### src/rtl/mips_pkg.sv
// Shared types and constants for the MIPS instruction-memory boot loader.
package mips_pkg;

    typedef enum logic [2:0] {
        S_HDR_HI,
        S_HDR_LO,
        S_DATA,
        S_WRITE,
        S_DONE,
        S_ERR
    } loader_state_t;

    localparam int unsigned HDR_BYTES      = 2;
    localparam int unsigned BYTES_PER_WORD = 4;

endpackage

### src/rtl/mips_imem_loader_if.sv
// Byte-stream input handshake plus instruction-memory write port of the boot loader.
interface mips_imem_loader_if #(
    parameter int unsigned ADDR_WIDTH = 6
);
    logic                  in_valid;
    logic [7:0]            in_data;
    logic                  in_ready;
    logic                  imem_we;
    logic [ADDR_WIDTH-1:0] imem_addr;
    logic [31:0]           imem_wdata;

    modport master (
        output in_valid,
        output in_data,
        input  in_ready,
        input  imem_we,
        input  imem_addr,
        input  imem_wdata
    );

    modport slave (
        input  in_valid,
        input  in_data,
        output in_ready,
        output imem_we,
        output imem_addr,
        output imem_wdata
    );
endinterface

### src/rtl/byte_packer.sv
// 8->32 big-endian packer: first byte lands in bits 31:24, word_ready flags the 4th byte.
module byte_packer
    import mips_pkg::*;
(
    input  logic        clk,
    input  logic        rst,
    input  logic        clear,
    input  logic        shift_en,
    input  logic [7:0]  byte_in,
    output logic [31:0] word_next,
    output logic        word_ready
);

    // Only three bytes are stored; the fourth is merged combinationally.
    logic [23:0] shreg_q;
    logic [1:0]  cnt_q;

    always_ff @(posedge clk) begin
        if (rst || clear) begin
            shreg_q <= '0;
            cnt_q   <= '0;
        end else if (shift_en) begin
            shreg_q <= {shreg_q[15:0], byte_in};
            cnt_q   <= cnt_q + 2'd1;
        end
    end

    assign word_next  = {shreg_q, byte_in};
    assign word_ready = shift_en && (cnt_q == 2'(BYTES_PER_WORD - 1));

endmodule

### src/rtl/mips_imem_loader.sv
// Boot loader: parses a counted big-endian word stream into imem writes, holding the core
// in reset until the whole program is written.
module mips_imem_loader
    import mips_pkg::*;
#(
    parameter int unsigned ADDR_WIDTH  = 6,
    parameter int unsigned COUNT_WIDTH = HDR_BYTES * 8
) (
    input  logic               clk,
    input  logic               rst,
    mips_imem_loader_if.slave  bus,
    input  logic               reload,
    output logic               cpu_rst,
    output logic               done,
    output logic               error
);

    localparam int unsigned Depth = 2 ** ADDR_WIDTH;

    loader_state_t           state_q, state_d;
    logic [COUNT_WIDTH-1:0]  count_q, count_d;
    logic [ADDR_WIDTH-1:0]   word_idx_q, word_idx_d;
    logic                    we_q, we_d;
    logic [ADDR_WIDTH-1:0]   addr_q, addr_d;
    logic [31:0]             wdata_q, wdata_d;
    logic                    cpu_rst_q, cpu_rst_d;
    logic                    done_q, done_d;
    logic                    error_q, error_d;

    logic                    fire;
    logic                    pack_clear;
    logic [31:0]             word_next;
    logic                    word_ready;
    logic [COUNT_WIDTH-1:0]  hdr_count;
    logic                    last_word;

    assign bus.in_ready = state_q inside {S_HDR_HI, S_HDR_LO, S_DATA};
    assign fire         = bus.in_valid && bus.in_ready;
    // Header bytes shift in MSB first; count_q is zero before the first header byte.
    assign hdr_count    = {count_q[COUNT_WIDTH-9:0], bus.in_data};
    assign last_word    = COUNT_WIDTH'(word_idx_q) == (count_q - COUNT_WIDTH'(1));

    byte_packer u_packer (
        .clk        (clk),
        .rst        (rst),
        .clear      (pack_clear),
        .shift_en   (fire && (state_q == S_DATA)),
        .byte_in    (bus.in_data),
        .word_next  (word_next),
        .word_ready (word_ready)
    );

    always_ff @(posedge clk) begin
        if (rst) begin
            state_q    <= S_HDR_HI;
            count_q    <= '0;
            word_idx_q <= '0;
            we_q       <= 1'b0;
            addr_q     <= '0;
            wdata_q    <= '0;
            cpu_rst_q  <= 1'b1;
            done_q     <= 1'b0;
            error_q    <= 1'b0;
        end else begin
            state_q    <= state_d;
            count_q    <= count_d;
            word_idx_q <= word_idx_d;
            we_q       <= we_d;
            addr_q     <= addr_d;
            wdata_q    <= wdata_d;
            cpu_rst_q  <= cpu_rst_d;
            done_q     <= done_d;
            error_q    <= error_d;
        end
    end

    always_comb begin
        state_d    = state_q;
        count_d    = count_q;
        word_idx_d = word_idx_q;
        we_d       = 1'b0;
        addr_d     = addr_q;
        wdata_d    = wdata_q;
        cpu_rst_d  = cpu_rst_q;
        done_d     = done_q;
        error_d    = error_q;
        pack_clear = 1'b0;

        case (state_q)
            S_HDR_HI: begin
                if (fire) begin
                    count_d = hdr_count;
                    state_d = S_HDR_LO;
                end
            end
            S_HDR_LO: begin
                if (fire) begin
                    count_d = hdr_count;
                    if (hdr_count == '0) begin
                        state_d   = S_DONE;
                        done_d    = 1'b1;
                        cpu_rst_d = 1'b0;
                    end else if (32'(hdr_count) > Depth) begin
                        state_d = S_ERR;
                        error_d = 1'b1;
                    end else begin
                        state_d    = S_DATA;
                        word_idx_d = '0;
                        pack_clear = 1'b1;
                    end
                end
            end
            S_DATA: begin
                if (word_ready) begin
                    state_d = S_WRITE;
                    we_d    = 1'b1;
                    addr_d  = word_idx_q;
                    wdata_d = word_next;
                end
            end
            S_WRITE: begin
                pack_clear = 1'b1;
                if (last_word) begin
                    state_d   = S_DONE;
                    done_d    = 1'b1;
                    cpu_rst_d = 1'b0;
                end else begin
                    state_d    = S_DATA;
                    word_idx_d = word_idx_q + ADDR_WIDTH'(1);
                end
            end
            S_DONE: begin
                if (reload) begin
                    state_d    = S_HDR_HI;
                    done_d     = 1'b0;
                    cpu_rst_d  = 1'b1;
                    count_d    = '0;
                    word_idx_d = '0;
                    pack_clear = 1'b1;
                end
            end
            S_ERR: begin
                cpu_rst_d = 1'b1;
            end
            default: state_d = S_HDR_HI;
        endcase
    end

    assign bus.imem_we    = we_q;
    assign bus.imem_addr  = addr_q;
    assign bus.imem_wdata = wdata_q;
    assign cpu_rst        = cpu_rst_q;
    assign done           = done_q;
    assign error          = error_q;

endmodule
### src/flat_wrapper.sv
// flat-port wrapper written by rule: the top's interface ports become plain ports
module mips_imem_loader_flat import mips_pkg::*;
#(
    parameter int unsigned ADDR_WIDTH  = 6,
    parameter int unsigned COUNT_WIDTH = HDR_BYTES * 8
)
  (clk, rst, reload, cpu_rst, done, error, bus_in_valid, bus_in_data, bus_in_ready, bus_imem_we, bus_imem_addr, bus_imem_wdata);
  mips_imem_loader_if #(.ADDR_WIDTH(ADDR_WIDTH)) bus_i ();
  input  logic clk;
  input  logic rst;
  input  logic reload;
  output logic cpu_rst;
  output logic done;
  output logic error;
  input wire logic [$bits(bus_i.in_valid)-1:0] bus_in_valid;
  input wire logic [$bits(bus_i.in_data)-1:0] bus_in_data;
  output wire logic [$bits(bus_i.in_ready)-1:0] bus_in_ready;
  output wire logic [$bits(bus_i.imem_we)-1:0] bus_imem_we;
  output wire logic [$bits(bus_i.imem_addr)-1:0] bus_imem_addr;
  output wire logic [$bits(bus_i.imem_wdata)-1:0] bus_imem_wdata;
  assign bus_i.in_valid = bus_in_valid;
  assign bus_i.in_data = bus_in_data;
  assign bus_in_ready = bus_i.in_ready;
  assign bus_imem_we = bus_i.imem_we;
  assign bus_imem_addr = bus_i.imem_addr;
  assign bus_imem_wdata = bus_i.imem_wdata;
  mips_imem_loader #(.ADDR_WIDTH(ADDR_WIDTH), .COUNT_WIDTH(COUNT_WIDTH)) u_core (.clk(clk), .rst(rst), .bus(bus_i), .reload(reload), .cpu_rst(cpu_rst), .done(done), .error(error));
endmodule
### config.mk
export PLATFORM = asap7
export DESIGN_NAME = mips_imem_loader_flat
export DESIGN_NICKNAME = d
export VERILOG_FILES = /design/src/rtl/mips_pkg.sv /design/src/rtl/mips_imem_loader_if.sv /design/src/rtl/byte_packer.sv /design/src/rtl/mips_imem_loader.sv /design/src/flat_wrapper.sv
export SDC_FILE = /design/constraint.sdc
export NUM_CORES = 1
export LEC_CHECK = 0
export ABC_AREA = 1
export BUFFER_PORTS_ARGS = -buffer_cell BUFx2_ASAP7_75t_R
export CAP_MARGIN = 15
export CELL_PAD_IN_SITES_DETAIL_PLACEMENT = 1
export CELL_PAD_IN_SITES_GLOBAL_PLACEMENT = 1
export CORE_MARGIN = 1.5
export CORE_UTILIZATION = 38
export CORNER = BC
export DETAILED_ROUTE_END_ITERATION = 10
export PLACE_DENSITY = 0.78
export SLEW_MARGIN = 20
export SYNTH_ARGS = -nofsm -noshare
export SYNTH_HDL_FRONTEND = slang
export SYNTH_SLANG_ARGS = --single-unit
### constraint.sdc
# times in ps, capacitances in fF
create_clock -name clk -period 260 [get_ports clk]
set_input_delay 78 -clock clk [delete_from_list [all_inputs] [get_ports clk]]
set_output_delay 78 -clock clk [all_outputs]
set_load 2 [all_outputs]
### asap7_excerpts/config.mk
# Excerpt of asap7/config.mk
# A value set with ?= is a default, which the design's own settings replace.
export DONT_USE_CELLS          = *x1p*_ASAP7* *xp*_ASAP7*
export DONT_USE_CELLS          += SDF* ICG*
export IO_PLACER_H             ?= M4
export IO_PLACER_V             ?= M5
export PLACE_DENSITY ?= 0.60
export MIN_ROUTING_LAYER       ?= M2
export MIN_CLK_ROUTING_LAYER   ?= M4
export MAX_ROUTING_LAYER       ?= M7
### asap7_excerpts/tech.lef
# Excerpt of asap7/lef/asap7_tech_1x_201209.lef
LAYER M1
  TYPE ROUTING ;
  DIRECTION VERTICAL ;
  PITCH 0.036 ;
  WIDTH 0.018 ;
END M1
LAYER M2
  TYPE ROUTING ;
  DIRECTION HORIZONTAL ;
  WIDTH 0.018 ;
  PITCH 0.045 0.036 ;
END M2
LAYER M3
  TYPE ROUTING ;
  DIRECTION VERTICAL ;
  PITCH 0.036 ;
  WIDTH 0.018 ;
END M3
LAYER M4
  TYPE ROUTING ;
  DIRECTION HORIZONTAL ;
  PITCH 0.048 ;
  WIDTH 0.024 ;
END M4
LAYER M5
  TYPE ROUTING ;
  DIRECTION VERTICAL ;
  PITCH 0.048 ;
  WIDTH 0.024 ;
END M5
LAYER M6
  TYPE ROUTING ;
  DIRECTION HORIZONTAL ;
  PITCH 0.064 ;
  WIDTH 0.032 ;
END M6
LAYER M7
  TYPE ROUTING ;
  DIRECTION VERTICAL ;
  PITCH 0.064 ;
  WIDTH 0.032 ;
  TYPE ROUTING ;
  DIRECTION VERTICAL ;
END M7
# Excerpt of asap7/lef/asap7sc7p5t_28_R_1x_220121a.lef
SITE asap7sc7p5t
  CLASS CORE ;
  SIZE 0.054 BY 0.270 ;
END asap7sc7p5t
### asap7_excerpts/setRC.tcl
# Excerpt of asap7/setRC.tcl
# Resistance in kohm and capacitance in fF, per um of wire. Final timing uses extracted values instead.
set_layer_rc -layer M2 -resistance 4.62311E-02 -capacitance 1.84542E-01
set_layer_rc -layer M3 -resistance 3.63251E-02 -capacitance 1.53955E-01
set_layer_rc -layer M4 -resistance 2.03083E-02 -capacitance 1.89434E-01
set_layer_rc -layer M5 -resistance 1.93005E-02 -capacitance 1.71593E-01
set_layer_rc -layer M6 -resistance 1.18619E-02 -capacitance 1.76146E-01
set_layer_rc -layer M7 -resistance 1.25311E-02 -capacitance 1.47030E-01
set_wire_rc -signal -resistance 3.23151E-02 -capacitance 1.73323E-01
set_wire_rc -clock -resistance 5.13971E-02 -capacitance 1.44549E-01
### asap7_excerpts/cells.lib
/* Parts of the Liberty data used for synthesis and timing (excerpt, values as in the source).
   Cells: for some kinds of gate, the type with the most total area after synthesis of run 1. Some
   cells of the worst setup path after layout of run 1 are included. Delay tables are given for some
   arcs of that path, cut to the rows and columns near its slews and loads. Units and nominal
   conditions, the same in each file, are given once. Everything else is left out. */
/* asap7/lib/NLDM/asap7sc7p5t_AO_RVT_FF_nldm_211120.lib.gz */
library (asap7sc7p5t_AO_RVT_FF_nldm_211120) {
  delay_model : table_lookup;
  capacitive_load_unit (1,ff);
  leakage_power_unit : "1pW";
  time_unit : "1ps";
  voltage_unit : "1V";
  nom_temperature : 0;
  nom_voltage : 0.77;
  operating_conditions (PVT_0P77V_0C) {
    process : 1;
    temperature : 0;
    voltage : 0.77;
  }
  lu_table_template (delay_template_7x7_x1) {
    variable_1 : input_net_transition;
    variable_2 : total_output_net_capacitance;
  }
  cell (AOI21x1_ASAP7_75t_R) {
    area : 0.11664;
    pin (Y) {
      direction : output;
      function : "(!A1 * !B) + (!A2 * !B)";
      timing () {
        related_pin : "A2";
        timing_sense : negative_unate;
        timing_type : combinational;
        cell_rise (delay_template_7x7_x1) {
          index_1 ("10, 20");
          index_2 ("0.72, 1.44");
          values ( \
            "8.77546, 10.6628", \
            "10.5845, 12.7651" \
          );
        }
      }
    }
    pin (A1) {
      direction : input;
      capacitance : 1.23979;
      rise_capacitance : 1.22328;
      fall_capacitance : 1.23979;
    }
    pin (A2) {
      direction : input;
      capacitance : 1.08977;
      rise_capacitance : 1.08884;
      fall_capacitance : 1.08977;
    }
    pin (B) {
      direction : input;
      capacitance : 1.24162;
      rise_capacitance : 1.24162;
      fall_capacitance : 1.23913;
    }
  }
}
/* asap7/lib/NLDM/asap7sc7p5t_INVBUF_RVT_FF_nldm_220122.lib.gz */
library (asap7sc7p5t_INVBUF_RVT_FF_nldm_211120) {
  lu_table_template (delay_template_7x7_x1) {
    variable_1 : input_net_transition;
    variable_2 : total_output_net_capacitance;
  }
  cell (BUFx6f_ASAP7_75t_R) {
    area : 0.1458;
    pin (Y) {
      direction : output;
      function : "A";
      timing () {
        related_pin : "A";
        timing_sense : positive_unate;
        timing_type : combinational;
        cell_rise (delay_template_7x7_x1) {
          index_1 ("5, 10, 20");
          index_2 ("5.76, 11.52");
          values ( \
            "12.8783, 15.8158", \
            "14.4453, 17.3573", \
            "17.0001, 19.9247" \
          );
        }
      }
    }
    pin (A) {
      direction : input;
      capacitance : 1.33316;
      rise_capacitance : 1.33316;
      fall_capacitance : 1.32962;
    }
  }
}
/* asap7/lib/NLDM/asap7sc7p5t_OA_RVT_FF_nldm_211120.lib.gz */
library (asap7sc7p5t_OA_RVT_FF_nldm_211120) {
  cell (OA21x2_ASAP7_75t_R) {
    area : 0.10206;
    leakage_power () {
      value : 118.393;
    }
    pin (Y) {
      direction : output;
      function : "(A1 * B) + (A2 * B)";
    }
    pin (A1) {
      direction : input;
      capacitance : 0.618357;
      rise_capacitance : 0.61012;
      fall_capacitance : 0.618357;
    }
    pin (A2) {
      direction : input;
      capacitance : 0.64849;
      rise_capacitance : 0.64849;
      fall_capacitance : 0.648421;
    }
    pin (B) {
      direction : input;
      capacitance : 0.636321;
      rise_capacitance : 0.636321;
      fall_capacitance : 0.629252;
    }
  }
}
/* asap7/lib/NLDM/asap7sc7p5t_SIMPLE_RVT_FF_nldm_211120.lib.gz */
library (asap7sc7p5t_SIMPLE_RVT_FF_nldm_250407) {
  lu_table_template (delay_template_7x7) {
    variable_1 : input_net_transition;
    variable_2 : total_output_net_capacitance;
  }
  cell (NAND2x1_ASAP7_75t_R) {
    area : 0.08748;
    cell_leakage_power : 73.0228;
    leakage_power () {
      value : 73.0228;
    }
    pin (Y) {
      direction : output;
      function : "(!A) + (!B)";
      timing () {
        related_pin : "B";
        timing_sense : negative_unate;
        timing_type : combinational;
        cell_rise (delay_template_7x7) {
          index_1 ("10, 20, 40");
          index_2 ("1.44, 2.88");
          values ( \
            "9.91639, 13.8902", \
            "12.84, 17.2648", \
            "16.99, 22.7989" \
          );
        }
      }
    }
    pin (A) {
      direction : input;
      capacitance : 1.07898;
      rise_capacitance : 1.07898;
      fall_capacitance : 1.04531;
    }
    pin (B) {
      direction : input;
      capacitance : 1.08055;
      rise_capacitance : 1.07894;
      fall_capacitance : 1.08055;
    }
  }
  cell (NOR2x1_ASAP7_75t_R) {
    area : 0.08748;
    cell_leakage_power : 45.8729;
    leakage_power () {
      value : 45.8729;
    }
    pin (Y) {
      direction : output;
      function : "(!A * !B)";
    }
    pin (A) {
      direction : input;
      capacitance : 1.08944;
      rise_capacitance : 1.05275;
      fall_capacitance : 1.08944;
    }
    pin (B) {
      direction : input;
      capacitance : 1.10419;
      rise_capacitance : 1.10419;
      fall_capacitance : 1.10223;
    }
  }
  cell (NOR2x2_ASAP7_75t_R) {
    area : 0.1458;
    pin (Y) {
      direction : output;
      function : "(!A * !B)";
      timing () {
        related_pin : "A";
        timing_sense : negative_unate;
        timing_type : combinational;
        cell_fall (delay_template_7x7) {
          index_1 ("10, 20, 40");
          index_2 ("2.88, 5.76, 11.52");
          values ( \
            "10.2645, 13.7471, 20.5541", \
            "13.02, 16.8879, 23.7455", \
            "16.8085, 21.8272, 29.9906" \
          );
        }
      }
    }
    pin (A) {
      direction : input;
      capacitance : 2.10831;
      rise_capacitance : 2.03878;
      fall_capacitance : 2.10831;
    }
    pin (B) {
      direction : input;
      capacitance : 2.22658;
      rise_capacitance : 2.22658;
      fall_capacitance : 2.22236;
    }
  }
  cell (XOR2x2_ASAP7_75t_R) {
    area : 0.16038;
    pin (Y) {
      direction : output;
      function : "(A * !B) + (!A * B)";
      timing () {
        related_pin : "A";
        timing_sense : non_unate;
        timing_type : combinational;
        cell_rise (delay_template_7x7) {
          index_1 ("20, 40");
          index_2 ("1.44, 2.88");
          values ( \
            "27.5547, 30.1879", \
            "31.3886, 34.001" \
          );
        }
      }
    }
    pin (A) {
      direction : input;
      capacitance : 0.995826;
      rise_capacitance : 0.918719;
      fall_capacitance : 0.995826;
    }
    pin (B) {
      direction : input;
      capacitance : 1.08174;
      rise_capacitance : 1.08174;
      fall_capacitance : 1.0752;
    }
  }
}
/* asap7/lib/NLDM/asap7sc7p5t_SEQ_RVT_FF_nldm_220123.lib */
library (asap7sc7p5t_SEQ_RVT_FF_nldm_220123) {
  lu_table_template (delay_template_7x7) {
    variable_1 : input_net_transition;
    variable_2 : total_output_net_capacitance;
  }
  cell (DFFHQNx1_ASAP7_75t_R) {
    area : 0.2916;
    leakage_power () {
      value : 150.698;
    }
    pin (QN) {
      direction : output;
      function : "IQN";
      timing () {
        related_pin : "CLK";
        timing_sense : non_unate;
        timing_type : rising_edge;
        cell_fall (delay_template_7x7) {
          index_1 ("20, 40");
          index_2 ("2.88, 5.76, 11.52");
          values ( \
            "45.8049, 54.6668, 69.46", \
            "49.7248, 58.5865, 73.3693" \
          );
        }
      }
    }
    pin (CLK) {
      direction : input;
      capacitance : 0.52201;
      rise_capacitance : 0.517449;
      fall_capacitance : 0.52201;
    }
    pin (D) {
      direction : input;
      capacitance : 0.62135;
      rise_capacitance : 0.62135;
      fall_capacitance : 0.619256;
    }
    ff (IQN,IQNN) {
      clocked_on : "CLK";
      next_state : "!D";
    }
  }
}
* Use of the excerpt's cells after synthesis of run 1
** Instances and area
- DFFHQNx1 :: number 93, area 27.119 sq um
- OA21x2 :: number 91, area 9.287 sq um
- NOR2x1 :: number 60, area 5.249 sq um
- NAND2x1 :: number 56, area 4.899 sq um
- AOI21x1 :: number 24, area 2.799 sq um
- XOR2x2 :: number 12, area 1.925 sq um
- NOR2x2 :: number 5, area 0.729 sq um
- types not in the excerpt (18) :: number 258, area 20.893 sq um
- total :: number 599, area 72.900 sq um

* Slew, load and delay along the final worst setup path of run 1
With extracted wires. A load is pins plus wire; the timer also models wire resistance, so a delay can differ from the table's value at that load.
** Launch
- Path kind :: reg-to-reg
- Clock arrival at the launching flip-flop :: 48.9 ps
** Arc by arc
- DFFHQNx1 :: timing arc CLK -> QN, edges rise -> fall, input wire delay 0.0 ps, slew at the input 22.3 ps, load capacitance 5.78 fF, cell delay 54.9 ps
- NAND2x1 :: timing arc B -> Y, edges fall -> rise, input wire delay 0.6 ps, slew at the input 39.4 ps, load capacitance 2.49 fF, cell delay 21.0 ps
- NOR2x1 :: timing arc A -> Y, edges rise -> fall, input wire delay 0.2 ps, slew at the input 25.0 ps, load capacitance 5.15 fF, cell delay 23.5 ps
- NAND3x1 :: timing arc B -> Y, edges fall -> rise, input wire delay 0.4 ps, slew at the input 33.1 ps, load capacitance 1.40 fF, cell delay 19.4 ps
- XOR2x2 :: timing arc A -> Y, edges rise -> rise, input wire delay 0.2 ps, slew at the input 20.7 ps, load capacitance 2.17 fF, cell delay 28.9 ps
- NOR2x2 :: timing arc A -> Y, edges rise -> fall, input wire delay 0.2 ps, slew at the input 11.6 ps, load capacitance 4.08 fF, cell delay 12.0 ps
- NAND3x2 :: timing arc A -> Y, edges fall -> rise, input wire delay 0.6 ps, slew at the input 15.6 ps, load capacitance 2.92 fF, cell delay 12.7 ps
- NOR2x1 :: timing arc A -> Y, edges rise -> fall, input wire delay 0.5 ps, slew at the input 19.8 ps, load capacitance 1.39 fF, cell delay 12.8 ps
- AOI21x1 :: timing arc A2 -> Y, edges fall -> rise, input wire delay 0.2 ps, slew at the input 13.9 ps, load capacitance 1.37 fF, cell delay 11.3 ps
- BUFx6f :: timing arc A -> Y, edges rise -> rise, input wire delay 0.1 ps, slew at the input 15.7 ps, load capacitance 11.11 fF, cell delay 18.0 ps
- NAND3x1 :: timing arc A -> Y, edges rise -> fall, input wire delay 1.7 ps, slew at the input 16.3 ps, load capacitance 1.25 fF, cell delay 8.8 ps
- AOI21x1 :: timing arc A2 -> Y, edges fall -> rise, input wire delay 0.1 ps, slew at the input 12.7 ps, load capacitance 0.89 fF, cell delay 9.7 ps
** End of the path
- Arrival time :: 286.8 ps
- Data required time :: 298.1 ps
- Path slack :: 11.3 ps

==> metrics, run 1 <==
flops & latches, synth 93; crit end category register; unrepaired setup endpoints after global routing false; Worst-path clk slew 22 ps; number of global-route vias before repair 5068; Die Wd 16.85 µm; final slew viol count 0; CP Launch Type register; DP Area 79.87 µm²; largest net degree at the start of global routing 49; Final Routed Wirelength 1.509 mm; DR vias 4976; top area cells in the synthesized netlist DFFHQNx1, OA21x2, NOR2x1; WP data required 298 ps; Syn Inst Count 599; fin crit share 95.64%; DP Wirelength 1.153 mm; FMAX 4022 MHz; Worst Path Arrival 287 ps; Initial Utilization 39.06%; Skew-Pair Late Insertion Delay 50 ps; Die Height 16.85 µm; H-tree levels 3; most common cell in the netlist INVx1; wire length per cell 1.970 µm; Max Fanout on Critical Path 7; Min Hold Slack 36.35 ps; Synth top cells by count INVx1, DFFHQNx1, OA21x2, NOR2x1, NAND2x1; Static Leakage 55.87 nW; RePlAce Congestion 0.5535; Final ANT Viol Nets 0; Synth cell types 25; peak supply drop 6.148 mV; Syn Std Cell Area 72.90 µm²; Ys Warns 1; Max Root-Sink Buffers 2; total grt overflow 0; num rows 50; full die area 283.9 µm²; global-route wire length before repair 2.478 mm; CTS tree built; Final Cell Area 83.25 µm²; CTS Hold Buffers Added 0; Max-slew headroom 67.36%; Seq/Total Area, Yosys 37.20%; Pwr per Cell Area 24030 mW/mm²; Synth async-reset ratio 0%; share of cells above drive strength 1 36.34%; Synth Area per Inst 0.1217 µm²; drt first pass iters 4; total negative slack 0 ps; Slew @ Worst Pin 104.4 ps; I/O Pins 55; CP Class register to register; area grow syn2layout 14.20%; Starting DRT DRC Count 149; status complete, no violations; max cap viols 0; GRT Util Overall 6.674%; n_diodes 0; DRC Markers 0; predominant post-synthesis flop cell DFFHQNx1; worst min path class register to register; core area 186.6 µm²; Mapped Nets 611; root buf cell BUFx4; Synth area leader DFFHQNx1; post-DR vias/cell 6.496; final setup skew 3.098 ps; # nets final 673; final setup violation count 0; I/O Buffers 54; Final Hold Fails 0; # clock sinks 93; total CTS buffers 9; Synth top area share 37.20%; Tmin final 248.7 ps
final timing paths:
path / cells past startpoint / slack [ps] / start / to
worst max-delay path: 11 / 11 / u_core.count_q[7] / u_core.word_idx_q[2]
worst min-delay path: 1 / 36 / u_core.bus.imem_wdata[27] / u_core.bus.imem_wdata[27]
worst min register to register: 1 / 36 / u_core.bus.imem_wdata[27] / u_core.bus.imem_wdata[27]
worst max register to register: 11 / 11 / u_core.count_q[7] / u_core.word_idx_q[2]
flip-flops by register name (all words and copies together), names as in the netlist:
signal                   cells
u_core.done                  1
u_core.u_packer.cnt_q        2
u_core.count_q              16
u_core.state_q               3
u_core.u_packer.shreg_q     24
u_core.bus.imem_wdata       32
u_core.bus.imem_we           1
u_core.word_idx_q            6
u_core.bus.imem_addr         6
u_core.cpu_rst               1
u_core.error                 1
worst max-delay path, cell delays in order (launching register included):
cell	delay (ps)
DFFHQNx1	55
NAND2x1	21
NOR2x1	24
NAND3x1	19
XOR2x2	29
NOR2x2	12
NAND3x2	13
NOR2x1	13
AOI21x1	11
BUFx6f	18
NAND3x1	9
AOI21x1	10
power by group:
group | switching (W) | leakage [nW] | internal [W] | total, W
Combinational | 0.000506 | 37.9 | 0.000342 | 0.000848
Sequential | 0.0000582 | 15.4 | 0.000609 | 0.000668
Clock | 0.000206 | 2.56 | 0.000278 | 0.000485
Total | 0.000771 | 55.9 | 0.00123 | 0.00200
cell usage in the layout, fill, tap and decap left out, types with 2 or more instances in the layout:
| cell | n |
|---|---|
| BUFx2 | 54 |
| NOR3x1 | 7 |
| OA211x2 | 16 |
| NAND2x1 | 56 |
| OAI21x1 | 17 |
| BUFx3 | 22 |
| BUFx6f | 4 |
| DFFHQNx2 | 3 |
| AND3x1 | 14 |
| AND4x1 | 2 |
| OA21x2 | 91 |
| NOR2x2 | 6 |
| NAND2x2 | 6 |
| DFFHQNx1 | 90 |
| XOR2x2 | 12 |
| NOR2x1 | 59 |
| BUFx24 | 3 |
| INVx1 | 106 |
| NAND3x1 | 13 |
| AND2x2 | 8 |
| BUFx4 | 9 |
| AOI21x1 | 24 |
| AO21x1 | 34 |
final cells by class:
| type | instances | area, µm² |
|---|---|---|
| Clock inverter | 2 | 0.4374 |
| Timing Repair Buffer | 80 | 6.444 |
| Inverter | 106 | 4.636 |
| Sequential cell | 93 | 27.16 |
| Fill cell | 1227 | 103.4 |
| Multi-Input combinational cell | 371 | 39.07 |
| Tap cell | 100 | 2.916 |
| Clock buffer | 14 | 2.581 |
per-layer routing:
| metal | GRT usage, % | routed length, µm | vias to the layer above |
|---|---|---|---|
| M7 | 0 | 0 | - |
| M6 | 0 | 0 | 0 |
| M5 | 2.053 | 50 | 0 |
| M4 | 1.669 | 71 | 50 |
| M3 | 14.45 | 796 | 159 |
| M2 | 13.96 | 590 | 2740 |
| M1 | - | - | 2027 |
cell families after synthesis:
logic type                count (synthesis)  synth area share, %
AOI/OAI and AO/OA                       184                26.46
buffers and inverters                   135                9.280
DFF                                      93                37.20
xor gates and xnor gates                 14                3.100
and+or+nand+nor                         173                23.96
what timing repair did:
| item | 4_1_cts | 5_1_grt |
|---|---|---|
| setup buffers | 0 | 3 |
| endpoints found under the setup margin | 0 | 6 |
| gates resized for setup | 0 | 4 |
stage by stage:
step           setup WS [ps]  utilization [%]  power, W  cells
6_report               11.35            44.61  0.002000    766
5_1_grt               0.7430            44.61  0.002063    766
4_1_cts                5.586            44.41  0.001995    763
3_5_place_dp           3.738            42.80  0.001529    747
3_3_place_gp           7.965            42.80  0.001514    747
2_1_floorplan          8.095                -  0.001415    599
(Power assumes the default switching activity.)
==> inputs of run 2 (changes only) <==
BUFFER_PORTS_ARGS = unset   (was -buffer_cell BUFx2_ASAP7_75t_R)
DONT_BUFFER_PORTS = 1   (was unset)
PLACE_DENSITY = 0.75   (was 0.78)
==> metrics, run 2 (synthesis results as in run 1) <==
status complete, no violations; Critical R2R Launch u_core.count_q[1]; fillers 1156 (-5.8%); Final Routed Wirelength 1.456 mm (-3.5%); CTS Hold Buffers Added 0 (unchanged); Die Height 16.85 µm (unchanged); H-tree levels 3 (unchanged); n_diodes 0 (unchanged); DRC Markers 0 (unchanged); R2R depth 12 (+1); total grt overflow 0 (unchanged); I/O Pins 55 (unchanged); CP Class register to output port; Max Fanout on Critical Path 18 (+11); peak supply drop 4.726 mV (-23%); Layout Cells excl Fill 699 (-8.7%); global-route wire length before repair 2.350 mm (-5.2%); area grow syn2layout 5.960%; CP Launch Type register; Final ANT Viol Nets 0 (unchanged); unrepaired setup endpoints after global routing false; Placed Cells 682 (-8.7%); Final Hold Fails 0 (unchanged); worst min path class primary input to register; final setup skew 4.381 ps (+1.282 ps); Hold Crit Start rst; # nets final 606 (-10%); Initial Utilization 39.06% (unchanged); Total Power 0.001809 W (-9.5%); largest net degree at the start of global routing 52 (+6.1%); I/O Buffers 0 (-100%); setup slack, reg-to-reg 13 ps (+2 ps); max cap viols 0 (unchanged); Max-slew headroom 66.42% (-0.94 points); # clock sinks 93 (unchanged); post-DR vias/cell 6.628 (+2.0%); core area 186.6 µm² (unchanged); fin crit share 95.57% (about the same); Max Root-Sink Buffers 2 (unchanged); Slew @ Worst Pin 107.5 ps (+3.016 ps); Worst Path Arrival 170 ps (-116 ps); Starting DRT DRC Count 51 (-66%); Pwr per Cell Area 23420 mW/mm² (-2.5%); Worst-path clk slew 24 ps (+2 ps); number of global-route vias before repair 4717 (-6.9%); total CTS buffers 9 (unchanged); Largest register FFs 32 (unchanged); RePlAce Congestion 0.5076 (-8.3%); Final WS setup 11.51 ps (+0.1608 ps); CTS tree built; share of cells above drive strength 1 28.71% (-7.6 points); WHS Endpoint u_core.state_q[1]; Tmin final 248.5 ps (-0.1608 ps); DR vias 4633 (-6.9%); final setup violation count 0 (unchanged); Skew-Pair Late Insertion Delay 51 ps (about the same); Die Wd 16.85 µm (unchanged); hold path depth 1 (unchanged); FMAX 4024 MHz (about the same); DP Wirelength 1.109 mm (-3.8%); Place WS 2.187 ps (-1.550 ps); leading cell types in the layout, fill and taps excluded INVx1, DFFHQNx1, OA21x2; WP data required 182 ps (-116 ps); FF-to-FF End u_core.cpu_rst; crit end category output port; final slew viol count 0 (unchanged); full die area 283.9 µm² (unchanged); most common cell after layout, fill and taps aside INVx1; Static Leakage 50.20 nW (-10%); GRT Util Overall 6.389% (-0.28 points); num rows 50 (unchanged); total negative slack 0 ps (unchanged); wire length per cell 2.083 µm (+5.7%); root buf cell BUFx4; drt first pass iters 4 (unchanged)
==> run 2: metrics by stage <==
stage	instance area [µm²]	util [%]	hold WS, ps
4_1_cts	77.08	41.30	18.99
5_1_grt	77.24	41.39	19.34
3_3_place_gp	74.91	40.14	36.08
2_1_floorplan	72.90	-	35.13
6_report	77.24	41.39	21.59
3_5_place_dp	74.91	40.14	36.24
==> run 2: layout make-up <==
type	instances	area [µm²]	share of cell area [%]
clock buffers	9	0.9185	1.189
well taps	100	2.916	3.775
repair buffers	13	1.371	1.774
inverters	106	4.636	6.002
flip-flops and latches	93	27.13	35.13
multi-input cells	371	39.07	50.59
clock inverters	7	1.196	1.548
==> run 2: how the worst max path moves through the flow <==
stage          slack [ps]              start                    to  depth (start not counted)
6_report               12  u_core.state_q[2]          bus_in_ready                          3
5_1_grt                 3  u_core.count_q[0]        u_core.cpu_rst                         12
4_1_cts                 4  u_core.count_q[0]  u_core.word_idx_q[5]                         12
3_5_place_dp            2  u_core.count_q[0]  u_core.word_idx_q[1]                         12
3_3_place_gp            7  u_core.count_q[0]  u_core.word_idx_q[5]                         11
2_1_floorplan           8  u_core.count_q[1]  u_core.word_idx_q[0]                         11
==> run 2: layer usage <==
metal  GRT usage [%]  wire, µm  vias up
M1                 -         -     1894
M2             13.12       564     2551
M3             13.54       746      141
M4             2.318        87       45
M5             1.882        56        2
M6                 0         0        0
M7                 0         0        -
==> run 2: what timing repair did <==
action                     4_1_cts  5_1_grt
gates resized for setup          1        1
setup buffers                    0        1
setup endpoints to repair        1        7
==> run 2: critical path, cell delays in order, from the launching register on <==
cell	delay, ps
DFFHQNx1	60
AND2x4	29
INVx1	13
NAND2x1	17
==> run 2: power breakdown <==
part	switching [W]	internal [W]	leakage (nW)
combinational	0.000488	0.000316	33.6
clock	0.000225	0.000111	1.36
sequential	0.0000606	0.000608	15.3
total	0.000774	0.00104	50.2
==> inputs of run 3 (changes only) <==
CORE_ASPECT_RATIO = 1.25   (was unset)
SYNTH_HIERARCHICAL = 1   (was unset)
SYNTH_MINIMUM_KEEP_SIZE = 0   (was unset)
==> metrics, run 3 <==
status complete, no violations; DP Wirelength 1.113 mm (+0.35%); CP Launch Type register; final setup skew 3.421 ps (-0.9603 ps); Multi-input gate area 37.57 µm² (-3.8%); I/O Buffers 0 (unchanged); combinational fraction of design power 44.8% (+0.3 points); total grt overflow 0 (unchanged); global-route wire length before repair 2.259 mm (-3.9%); crit end category register; Tmin final 249.1 ps (+0.5947 ps); top area cells in the synthesized netlist DFFHQNx1, NAND2x1, INVx1; core area 187.0 µm² (+0.19%); CP Class register to register; unrepaired setup endpoints after global routing false; most common cell in the netlist INVx1; n_diodes 0 (unchanged); Final WS setup 10.91 ps (-0.5947 ps); num rows 56 (+12%); Worst Path Arrival 289 ps (+119 ps); area grow syn2layout 5.578%; Psw 0.0007360 W (-4.9%); Post-CTS Setup Bufs 0 (unchanged); CTS tree built; share of cells above drive strength 1 24.80% (-3.9 points); Min Hold Slack 22.88 ps (+1.289 ps); WP data required 300 ps (+118 ps); Clock power frac 16.9% (-1.7 points); CP Capture Point u_core/word_idx_q[2]; Max Fanout on Critical Path 6 (-12); Synth area leader DFFHQNx1; drt first pass iters 4 (unchanged); Critical R2R Launch u_core/count_q[2]; I/O Pins 55 (unchanged); Syn Inst Count 613 (+2.3%); register area 27.13 µm² (unchanged); Final ANT Viol Nets 0 (unchanged); FF-to-FF End u_core/word_idx_q[2]; Synth async-reset ratio 0% (unchanged); final setup violation count 0 (unchanged); Seq/Total Area, Yosys 37.19% (about the same); R2R depth 11 (-1); most common cell after layout, fill and taps aside INVx1; Seq pwr share 38.3% (+1.3 points); Max Root-Sink Buffers 2 (unchanged); Syn Std Cell Area 72.92 µm² (about the same); Max-slew headroom 68.57% (+2.1 points); DR vias 4579 (-1.2%); Die Height 18.49 µm (+9.7%); Critical Path Start u_core/count_q[2]; worst min path class primary input to register; peak supply drop 5.244 mV (+11%); Starting DRT DRC Count 73 (+43%); Initial Utilization 39.00% (-0.065 points); root buf cell BUFx4; Synth cell types 29 (+16%); max cap viols 0 (unchanged); number of global-route vias before repair 4509 (-4.4%); final slew viol count 0 (unchanged); fin crit share 95.80% (+0.23 points); DRC Markers 0 (unchanged); full die area 284.5 µm² (+0.20%); # nets final 621 (+2.5%); largest net degree at the start of global routing 39 (-25%); fillers 1206 (+4.3%); # clock sinks 93 (unchanged); setup slack, reg-to-reg 11 ps (-2 ps); Static Leakage 49.26 nW (-1.9%); Skew-Pair Late Insertion Delay 50 ps (about the same); P_int 0.001056 W (+2.0%); flops & latches, synth 93 (unchanged); total CTS buffers 9 (unchanged); predominant post-synthesis flop cell DFFHQNx1; Slew @ Worst Pin 100.6 ps (-6.878 ps); wire length per cell 1.964 µm (-5.7%); post-DR vias/cell 6.316 (-4.7%); Synth top cells by count INVx1, NAND2x1, DFFHQNx1, NOR2x1, OA211x2; Largest register FFs 32 (unchanged); DR WL M4 94 µm (+8.0%); Ys Warns 34 (+33); Total Power 0.001792 W (-0.96%); leading cell types in the layout, fill and taps excluded INVx1, NAND2x1, DFFHQNx1; Place WS 6.593 ps (+4.406 ps); Synth top area share 37.19% (about the same); CP cell instances INVx1 > NOR2x2 > NAND2x2 > OR2x2 > XOR2x2 > NAND2x1 > NOR2x1 > NAND2x1 > OAI21x1 > OAI21x1 > AOI21x1; M3 WL 705 µm (-5.5%); Worst-path clk slew 22 ps (-2 ps); routed length on M2 596 µm (+5.7%); total negative slack 0 ps (unchanged); slowest CP cell DFFHQNx1; Synth Area per Inst 0.1189 µm² (-2.3%); Pwr per Cell Area 23280 mW/mm² (-0.63%); GRT Util Overall 6.205% (-0.18 points); Critical Path Max Stage Delay 48 ps (-12 ps); Die Wd 15.39 µm (-8.7%); Final Hold Fails 0 (unchanged); RePlAce Congestion 0.5416 (+6.7%); Final Routed Wirelength 1.424 mm (-2.2%); Switching Fraction 41.07% (-1.7 points); H-tree levels 3 (unchanged); FMAX 4015 MHz (-0.24%); Mapped Nets 625 (+2.3%)
[run 3: changes by cell type in the layout (fill, tap and decap cells not counted), moves of 8 or more]
cell	change
AOI21x1	-13
NOR2x1	-18
NAND2x1	+57
AO22x1	+16
AND2x2	+25
AO21x1	-25
XOR2x2	-8
OA211x2	+22
OA21x2	-77
INVx1	+9
AND3x2	+10
[run 3: worst min-delay path by stage]
stage | start | end | slack (ps) | depth (start not counted)
after floorplan | u_core/done | u_core/done | 35 | 1
after global placement | u_core/done | u_core/done | 37 | 1
after detailed placement | u_core/done | u_core/done | 37 | 1
after CTS | rst | u_core/word_idx_q[1] | 21 | 1
after global routing | rst | u_core/bus.imem_we | 19 | 1
final | rst | u_core/bus.imem_we | 23 | 1
[run 3: what timing repair did]
action	4_1_cts	5_1_grt
hold buffers	0	0
gates resized for setup	0	1
setup endpoints to repair	0	1
[run 3: area by class of cell]
class,count,area share (%)
inverter,116,6.723
clock buffer,9,1.193
sequential,93,35.25
tap,112,4.242
timing repair buffer,21,2.765
multi-input combinational,368,48.81
clock inverter,6,1.023
[run 3: power groups by stage]
stage	Sequential, W	Combinational [W]	Clock, W
2_1_floorplan	0.000707	0.000717	0
3_3_place_gp	0.000709	0.000793	0
3_5_place_dp	0.000710	0.000803	0
4_1_cts	0.000687	0.000805	0.000308
5_1_grt	0.000690	0.000841	0.000324
6_report	0.000686	0.000802	0.000304
[run 3: stage by stage]
stage,area (µm²),std cells,util [%]
2_1_floorplan,72.94,613,-
3_3_place_gp,75.26,710,40.25
3_5_place_dp,75.26,710,40.25
4_1_cts,76.97,725,41.17
5_1_grt,76.98,725,41.17
6_report,76.98,725,41.17
[run 3: cells by family (layout without fill, tap and decap cells)]
| family | after synthesis | after routing | synth area share, % |
|---|---|---|---|
| and+or+nand+nor | 252 | 252 | 32.71 |
| xor gates and xnor gates | 6 | 6 | 1.340 |
| AOI/OAI and AO/OA | 110 | 110 | 17.40 |
| DFF | 93 | 93 | 37.19 |
| buffers and inverters | 152 | 152 | 11.36 |
[run 3: critical path: cells and delay by family, from the launching register on]
kind            cells  cell delay [ps]
compound gates      3               49
xor+xnor            1               25
buf+inv             1               28
flops               1               48
simple gates        6               86
[run 3: metal layers]
layer  share of wire (%)  up-vias  global-route usage (%)
M7                     0        -                       0
M6                     0        0                       0
M5                   1.9        0                   1.750
M4                   6.6       31                   1.909
M3                    50      148                   12.43
M2                    42     2503                   14.14
M1                     -     1897                       -
